===== config.mk =====
export PLATFORM = asap7
export DESIGN_NAME = alu_load_seq
export DESIGN_NICKNAME = d
export VERILOG_FILES = /design/src/rtl/alu_load_seq.sv
export SDC_FILE = /design/constraint.sdc
export NUM_CORES = 1
export LEC_CHECK = 0
export BUFFER_PORTS_ARGS = -buffer_cell BUFx2_ASAP7_75t_R
export CAP_MARGIN = 10
export CORE_MARGIN = 1
export CORE_UTILIZATION = 30
export CORNER = BC
export DETAILED_ROUTE_END_ITERATION = 12
export SKIP_LAST_GASP = 1
export SYNTH_ARGS = -nofsm -noshare
export SYNTH_HDL_FRONTEND = slang
export SYNTH_SLANG_ARGS = --single-unit

===== constraint.sdc =====
# times in ps, capacitances in fF
create_clock -name clk -period 462 [get_ports clk]
set_input_delay 46.2 -clock clk [delete_from_list [all_inputs] [get_ports clk]]
set_output_delay 46.2 -clock clk [all_outputs]
set_load 2 [all_outputs]

===== src/rtl/alu_load_seq.sv =====
// alu_load_seq: front-end sequencer for the ALU operand/opcode registers.
// A single push-button is synchronised and debounced; each accepted press
// steers the registered switch bus into A, then B, then the opcode register,
// and the result is flagged valid once all three are loaded.
module alu_load_seq #(
  parameter int NB_DATA      = 8,
  parameter int NB_OP        = 6,
  parameter int DEBOUNCE_CYC = 1000000
) (
  input  logic               clk,
  input  logic               rst,
  input  logic               i_btn,
  input  logic               i_clear,
  input  logic [NB_DATA-1:0] i_sw,
  output logic [NB_DATA-1:0] o_data,
  output logic               o_en_a,
  output logic               o_en_b,
  output logic               o_en_op,
  output logic               o_res_valid,
  output logic [1:0]         o_state
);

  localparam int CNT_W = (DEBOUNCE_CYC > 2) ? $clog2(DEBOUNCE_CYC) : 1;
  localparam logic [CNT_W-1:0] CNT_MAX = CNT_W'(DEBOUNCE_CYC - 1);
  localparam logic [CNT_W-1:0] CNT_ONE = CNT_W'(1);
  localparam logic [CNT_W-1:0] CNT_ZERO = {CNT_W{1'b0}};
  // Low NB_OP bits form the opcode field; the remaining bits only matter
  // for the operand registers. Both fields travel on the same bus.
  localparam logic [NB_DATA-1:0] OP_MASK = NB_DATA'((64'd1 << NB_OP) - 64'd1);

  typedef enum logic [1:0] {
    WAIT_A  = 2'd0,
    WAIT_B  = 2'd1,
    WAIT_OP = 2'd2,
    SHOW    = 2'd3
  } state_t;

  logic [1:0]         sync_q;
  logic               btn_s;
  logic [NB_DATA-1:0] data_q;
  logic [NB_DATA-1:0] data_d;

  logic [CNT_W-1:0]   cnt_q;
  logic [CNT_W-1:0]   cnt_d;
  logic               lvl_q;
  logic               lvl_d;
  logic               lvl_prev_q;
  logic               press_s;

  state_t             state_q;
  state_t             state_d;
  logic               en_a_q;
  logic               en_a_d;
  logic               en_b_q;
  logic               en_b_d;
  logic               en_op_q;
  logic               en_op_d;
  logic               valid_q;
  logic               valid_d;

  assign btn_s   = sync_q[1];
  assign data_d  = (i_sw & OP_MASK) | (i_sw & ~OP_MASK);
  // One-cycle pulse on the rising edge of the debounced level.
  assign press_s = lvl_q & ~lvl_prev_q;

  // Two-flop button synchroniser and one-flop switch capture.
  always_ff @(posedge clk) begin
    if (rst) begin
      sync_q <= 2'b00;
      data_q <= {NB_DATA{1'b0}};
    end else begin
      sync_q <= {sync_q[0], i_btn};
      data_q <= data_d;
    end
  end

  // Debounce counter: the level flips only after DEBOUNCE_CYC mismatched cycles.
  always_comb begin
    cnt_d = cnt_q;
    lvl_d = lvl_q;
    if (btn_s == lvl_q) begin
      cnt_d = CNT_ZERO;
    end else if (cnt_q == CNT_MAX) begin
      lvl_d = ~lvl_q;
      cnt_d = CNT_ZERO;
    end else begin
      cnt_d = cnt_q + CNT_ONE;
    end
  end

  // Debounce state registers; i_clear deliberately leaves these untouched.
  always_ff @(posedge clk) begin
    if (rst) begin
      cnt_q      <= CNT_ZERO;
      lvl_q      <= 1'b0;
      lvl_prev_q <= 1'b0;
    end else begin
      cnt_q      <= cnt_d;
      lvl_q      <= lvl_d;
      lvl_prev_q <= lvl_q;
    end
  end

  // Next-state and next-output logic; clear wins over a simultaneous press.
  always_comb begin
    state_d = state_q;
    en_a_d  = 1'b0;
    en_b_d  = 1'b0;
    en_op_d = 1'b0;
    if (i_clear) begin
      state_d = WAIT_A;
    end else if (press_s) begin
      case (state_q)
        WAIT_A: begin
          state_d = WAIT_B;
          en_a_d  = 1'b1;
        end
        WAIT_B: begin
          state_d = WAIT_OP;
          en_b_d  = 1'b1;
        end
        WAIT_OP: begin
          state_d = SHOW;
          en_op_d = 1'b1;
        end
        SHOW: begin
          state_d = WAIT_A;
        end
        default: begin
          state_d = WAIT_A;
        end
      endcase
    end else begin
      state_d = state_q;
    end
    valid_d = (state_d == SHOW);
  end

  // State and registered outputs, updated together on the same edge.
  always_ff @(posedge clk) begin
    if (rst) begin
      state_q <= WAIT_A;
      en_a_q  <= 1'b0;
      en_b_q  <= 1'b0;
      en_op_q <= 1'b0;
      valid_q <= 1'b0;
    end else begin
      state_q <= state_d;
      en_a_q  <= en_a_d;
      en_b_q  <= en_b_d;
      en_op_q <= en_op_d;
      valid_q <= valid_d;
    end
  end

  assign o_data      = data_q;
  assign o_en_a      = en_a_q;
  assign o_en_b      = en_b_q;
  assign o_en_op     = en_op_q;
  assign o_res_valid = valid_q;
  assign o_state     = state_q;

endmodule


# Word-level counts from Yosys, hierarchy flattened
# Cells that the tools add are included.
dict set report totals {
  reg_bits 38
  latch_bits 0
  ram_bits 0
  mem_bits_ro 0
  in_bits 12
  out_inout_bits 14
  wordCells 33
  mem_count 0
}
dict set report op_classes {
  addsub 1
  n_mul 0
  div 0
  n_lt_le_gt_ge 0
  n_eq_ne 6
  shift 0
  muxes 6
  bitwise 6
  reduce_logical 4
}
# op count
set op_table {}
lappend op_table {{20-bit by 1-bit adder with 20-bit output, second input constant} 1}
lappend op_table {{20-bit == test, second input constant} 1}
lappend op_table {{6-bit by 8-bit bitwise OR with 8-bit output} 1}
lappend op_table {{2-bit one-hot mux with 4 select lines} 1}
lappend op_table {{2-bit == test, second input constant} 3}
lappend op_table {{3-bit OR reduction} 2}
lappend op_table {{2-bit 2-to-1 mux} 2}
lappend op_table {{1-bit inverter} 4}
lappend op_table {{1-bit 2-to-1 mux} 3}
lappend op_table {{2-bit by 1-bit == test with 1-bit output, second input constant} 1}
lappend op_table {{2-bit zero test} 1}
lappend op_table {{2-bit AND reduction} 1}
lappend op_table {{1-bit bitwise AND} 1}
lappend op_table {{1-bit == test} 1}

# Longest topological paths before layout
# Gate-level depths: netlist of the first run.
dict set report logic_depth {
  depth_word 5
  ltp_mapped 6
  ltp_nobuf 4
}

# Worst setup path after synthesis of the first run
# Ideal clock, no wire load.
dict set report synth_timing {
  path_kind {reg-to-reg}
  from {register cnt_q[0]}
  to {register cnt_q[18]}
  setup_ps 10.1
  arrival_ps 181.2
  required_ps 451.9
  setup_slack_ps 270.7
  stages_incl_launch_ff 7
  path_buffers 2
  synth_period_minus_slack_ps 191.3
  path_cell_list {DFFHQNx1 -> OR4x1 -> BUFx6f -> OR3x1 -> BUFx6f -> OR4x1 -> OA211x2}
}
dict set report synth_between {
  elab_chain_cells 2
  elab_cells_between_ends 3
  classes_between {add/sub: 1; eq/ne: 1; reduce/logical: 1}
}
# item line
set synth_lines {}
lappend synth_lines {{from (decl)} 43} ;# logic [CNT_W-1:0] cnt_q;
lappend synth_lines {{from (signal assigned)} 98} ;# cnt_q <= cnt_d;
lappend synth_lines {{branches (longest 2 deep; another with 20-bit by 1-bit adder with 20-bit output)} n/a}
# Several ways; the timed one is not identified.
# A chain may end at the register's enable or synchronous reset.

# Worst setup path after layout of the first run
dict set report layout_timing {
  from {register cnt_q[0]}
  to {register cnt_q[14]}
}
# Same word-level chain as after synthesis.

==> impl_metrics.csv, run 1 <==
group,metric,value,unit
grt,grt_max_degree,21,
finish,area_delta_synth_final,17.8,%
grt,first_global_vias,1321,
detailed_routing,dr_wl_m4,33,um
place,dp_hpwl,236,um
critical_path,cp_max_fo,20,
timing,post-route-period-util,49.4,%
pwr,p_per_area,8820,mW/mm2
detailed_routing,wl_m3,133,um
detailed_routing,wl_m2,147,um
timing,slew_headroom,80.4,%
timing,slew_violations,0,
place,dp.cells,249,
detailed_routing,vias,1352,
die,start_util,30.6,%
detailed_routing,wl_per_cell,1.26,um
critical_path,cp_data_required_time,501,ps
die,row_count,32,
detailed_routing,drt_first_pass_iters,3,
cts,cts_root_buf,"BUFx2",
cts,cts_num_sinks,38,
pwr,peakVddDrop,2.19,mV
cts,cts_tree,"done",
detailed_routing,ant_nets,0,
timing,rsz0062_at_grt,"false",
flow_run,maxCapViolations,0,
detailed_routing,wl,323,um
synth,ys_seq_area_share,47.9,%
synth,syn_area_per_cell,0.138,um2
synth,syn_inst,167,
outcome,status,"finished, final reports clean",
timing,fmax,4380,MHz
detailed_routing,vias_per_cell,5.26,
grt,grt_pass1_wl,556,um
timing,worst_pin_slew,62.7,ps
grt,grt_usage,3.75,%
die,die_w,10.8,um
cts,cts_max_level,2,
grt,grt_overflow,0,
timing,finalClockSkew,3.46,ps
detailed_routing,drc,0,
synth,yosysWarningCount,1,
cts,insertion_delay,39,ps
timing,final-setup-viol-count,0,
synth,synth.distinct_cells,26,
synth,syn_nets,179,
detailed_routing,dr.first_iter.drc_count,45,
place,port_buffers,25,
cts,cts_buffer_depth,2,
finish,utilization,36.0,%
finish,stdcell_count,257,
finish,drive_above_1_share,36.3,%
place,finalWeightedCongestion,0.478,
synth,syn-cell-area,23.1,um2
timing,hold_viol,0,
synth,ys_ff_latch,38,
finish,nets,204,
critical_path,arrival,267,ps
hold_path,hp-class,"input port to flop",
timing,fin_tns_setup,0,ps
cts,cts_setup_buffers,0,
cts,ctsResizeCount,0,
pwr,total_power,0.000240,W
die,die_y,10.8,um
finish,final.fill_count,379,
finish,n_antenna_cell,0,
cts,clk_transition_reported_paths,27,ps
die,die-area,116,um2
die,ios,26,
die,coreArea,75.6,um2
timing,fin_crit,228,ps
pwr,leakage,15.8,nW
critical_path,path_class,"flop to flop",
cts,numCtsBuffers,5,
critical_path,end_kind,"flop",
critical_path,crit_path_start_kind,"flop",
cts,ctsHoldBuffers,0,
layer usage:
metal	part of all wire, %	vias to the layer above	GRT usage (%)
M4	10	11	2.21
M6	0	0	0
M3	41	46	6.55
M2	46	695	8.48
M7	0	-	0
M5	2.5	0	1.30
M1	-	600	-
worst paths after layout:
kind              slack [ps]                 start               endpoint  cells after the start
setup / recovery         234   cnt_q[0]$_SDFF_PP0_   cnt_q[14]$_SDFF_PP0_                      4
hold / removal            14                   rst  lvl_prev_q$_SDFF_PP0_                      2
setup reg to reg         234   cnt_q[0]$_SDFF_PP0_   cnt_q[14]$_SDFF_PP0_                      4
hold reg to reg           33  sync_q[0]$_SDFF_PP0_   sync_q[1]$_SDFF_PP0_                      1
worst max-delay path, stage by stage, from the launching register on:
cell,delay [ps]
DFFHQNx1,51
OR4x1,53
OR3x4,45
OA31x2,35
OA211x2,39
flip-flops by register name (all words and copies together) (netlist names):
name	cells
lvl_prev_q	1
lvl_q	1
o_en_b	1
o_state	2
cnt_q	20
o_en_op	1
sync_q	2
o_en_a	1
o_data	8
o_res_valid	1
power breakdown:
group	leakage [nW]	switching, W	internal (W)
Clock	0.989	0.0000430	0.0000631
Combinational	8.58	0.00000397	0.00000498
Sequential	6.22	0.000000710	0.000124
Total	15.8	0.0000476	0.000192
through the flow:
step,setup WS [ps],hold slack [ps],area [um2]
floorplan,271,32.4,23.1
global placement,232,33.8,26.1
detailed placement,229,33.7,26.1
CTS,233,13.5,27.2
global route,226,12.6,27.2
finish,234,14.3,27.2
placed cells by master, fill, tap and decap left out, drive strengths merged:
master,n
OR2,3
XNOR2,4
OR5,3
AO31,2
NOR2,6
OR3,7
OA31,1
NOR3,3
OR4,11
AO21,1
AND2,17
NAND2,10
AND3,16
AND4,3
DFFHQN,38
INV,25
XOR2,2
OAI21,4
OA211,4
BUF,33
cell families (layout without fill, tap and decap cells):
kind of cell              after synthesis  after routing  synth area share [%]
and+or+nand+nor                        79             79                  32.6
AOI/OAI and AO/OA                      12             12                  7.38
DFF                                    38             38                  47.9
xor gates and xnor gates                6              6                  4.16
buffers and inverters                  32             58                  7.89
final cells by class:
| cell class | count | area, um2 | area share, % |
|---|---|---|---|
| clock buffer | 8 | 1.15 | 4.23 |
| inverter | 25 | 1.09 | 4.02 |
| multi-input combinational | 97 | 10.2 | 37.5 |
| sequential | 38 | 11.1 | 40.7 |
| tap | 64 | 1.87 | 6.86 |
| timing repair buffer | 25 | 1.82 | 6.70 |
synthesized netlist by cell type, drive strengths merged:
master / number / share of area (%)
NOR2: 6 / 2.3
BUF: 7 / 3.2
NOR3: 3 / 2.1
DFFHQN: 38 / 48
OR5: 3 / 1.5
XNOR2: 4 / 2.8
OR4: 11 / 5.0
OA211: 4 / 2.0
OR3: 7 / 2.8
AND4: 3 / 1.3
AND2: 17 / 6.4
INV: 25 / 4.7
NAND2: 10 / 3.8
AND3: 16 / 6.1
OR2: 3 / 1.3
OAI21: 4 / 2.0
XOR2: 2 / 1.4
AO21: 1 / 0.38
OA31: 1 / 0.95
AO31: 2 / 2.0
(Power assumes the default switching activity.)
==> run 2, diff against run 1 <==
==> constraint.sdc (replaced) <==
# times in ps, capacitances in fF
create_clock -name clk -period 201 [get_ports clk]
set_input_delay 20.1 -clock clk [delete_from_list [all_inputs] [get_ports clk]]
set_output_delay 20.1 -clock clk [all_outputs]
set_load 2 [all_outputs]
==> run 2 against run 1 <==
Clock-buffer cell count decreased by 2. Global-route usage increased by 0.30 points. Critical path type unchanged. Non-clock buffer count increased by 32. Total power increased by 89%. Critical endpoint is now cnt_q[18]$_SDFF_PP0_. Sequential power increased by 130%. Worst setup slack got worse by 220 ps. Fmax increased by 23%.
==> impl_metrics.csv, run 2 (synthesis results as in run 1) <==
group,metric,value,unit
die,start_util,30.6,%
finish,regMostFlops,"cnt_q",
cts,cts_root_buf,"BUFx2",
cts,insertion_delay,38,ps
place,dp.cells,268,
timing,finalClockSkew,3.09,ps
critical_path,reg2reg_depth,5,
detailed_routing,wl_per_cell,1.21,um
die,row_count,32,
timing,slew_violations,0,
grt,first_global_vias,1485,
timing,final-setup-viol-count,0,
critical_path,cp_data_required_time,240,ps
finish,largest_reg_flops,20,
cts,cts_buffer_depth,2,
finish,final_cell_mix,"BUFx2 (43), DFFHQNx1 (38), INVx1 (25)",
detailed_routing,wl,348,um
cts,cts_tree,"done",
hold_path,holdPathStages,3,
detailed_routing,vias,1507,
pwr,leakage,18.8,nW
die,ios,26,
finish,area_delta_synth_final,27.0,%
place,port_buffers,25,
critical_path,cp_max_fo,10,
flow_run,maxCapViolations,0,
timing,hold_viol,0,
grt,grt_max_degree,13,
grt,grt_overflow,0,
timing,post-route-period-util,92.0,%
detailed_routing,drt_first_pass_iters,3,
finish,drive_above_1_share,45.1,%
detailed_routing,drc,0,
finish,stdcell_count,288,
die,coreArea,75.6,um2
die,die_w,10.8,um
timing,worst_pin_slew,43.5,ps
grt,grt_usage,4.05,%
die,die_y,10.8,um
finish,nets,236,
outcome,status,"finished, final reports clean",
detailed_routing,vias_per_cell,5.23,
critical_path,path_class,"flop to flop",
pwr,p_per_area,15500,mW/mm2
die,die-area,116,um2
timing,fmax,5410,MHz
timing,rsz0062_at_grt,"false",
critical_path,arrival,224,ps
timing,fin_crit,185,ps
detailed_routing,ant_nets,0,
pwr,peakVddDrop,3.49,mV
place,dp_hpwl,259,um
grt,grt_pass1_wl,599,um
cts,numCtsBuffers,5,
finish,n_antenna_cell,0,
cts,clk_transition_reported_paths,25,ps
cts,cts_setup_buffers,0,
critical_path,end_kind,"flop",
detailed_routing,dr.first_iter.drc_count,66,
place,finalWeightedCongestion,0.482,
cts,cts_num_sinks,38,
critical_path,worst-r2r-setup-slack,16,ps
timing,slew_headroom,86.4,%
finish,layout_commonest_cell,"BUFx2",
timing,fin_tns_setup,0,ps
cts,cts_max_level,2,
critical_path,crit_path_start_kind,"flop",
hold_path,hp-class,"input port to flop",
==> run 2: cell count changes in the layout (fill, tap and decap cells not counted) <==
cell and change:
INVx3 +1, BUFx24 -1, BUFx3 +17, BUFx12 -1
BUFx6f +2, BUFx2 +13
==> run 2: cell type report <==
cell class | count | area, um2
fill | 359 | 46.2
timing repair buffer | 57 | 4.55
sequential | 38 | 11.1
inverter | 25 | 1.09
clock buffer | 6 | 0.481
clock inverter | 1 | 0.0729
tap | 64 | 1.87
multi-input combinational | 97 | 10.2
==> run 2: metal layers <==
| layer | routed length (um) | up-vias | global-route usage, % |
|---|---|---|---|
| M6 | 0 | 0 | 0 |
| M5 | 9 | 0 | 1.59 |
| M4 | 37 | 13 | 2.07 |
| M2 | 148 | 769 | 8.97 |
| M7 | 0 | - | 0 |
| M1 | - | 663 | - |
| M3 | 152 | 62 | 7.35 |
==> run 2: per-stage QoR <==
stage / power (W) / hold WS [ps] / setup WS, ps / utilization, % / area, um2
3_3_place_gp: 0.000321 / 32.5 / 13.3 / 36.8 / 27.8
4_1_cts: 0.000459 / 1.34 / 16.1 / 38.7 / 29.3
5_1_grt: 0.000468 / 0.0335 / 11.1 / 38.8 / 29.3
3_5_place_dp: 0.000321 / 32.2 / 11.2 / 36.8 / 27.8
2_1_floorplan: 0.000310 / 15.3 / 9.71 / - / 23.1
6_report: 0.000454 / 2.28 / 16.1 / 38.8 / 29.3
==> run 2: power breakdown <==
group / total, W / internal [W] / leakage (nW) / switching (W)
Combinational: 0.0000280 / 0.0000168 / 12.2 / 0.0000111
Sequential: 0.000287 / 0.000286 / 6.22 / 0.00000144
Clock: 0.000140 / 0.0000483 / 0.353 / 0.0000912
==> run 2: final timing paths <==
path / startpoint / end
max: cnt_q[3]$_SDFF_PP0_ / cnt_q[18]$_SDFF_PP0_
min: i_sw[1] / o_data[1]$_SDFF_PP0_
max reg2reg: cnt_q[3]$_SDFF_PP0_ / cnt_q[18]$_SDFF_PP0_
min reg2reg: sync_q[0]$_SDFF_PP0_ / sync_q[1]$_SDFF_PP0_
==> run 2: what timing repair did <==
| action | CTS | global route |
|---|---|---|
| resized for setup | 0 | 0 |
| hold endpoints to repair | 11 | 1 |
| hold buffers | 12 | 1 |
==> run 2: critical path, stage by stage (launching register included) <==
cell	delay, ps
DFFHQNx1	42
OR4x1	33
BUFx6f	18
OR3x1	36
OR4x1	30
OA211x2	25
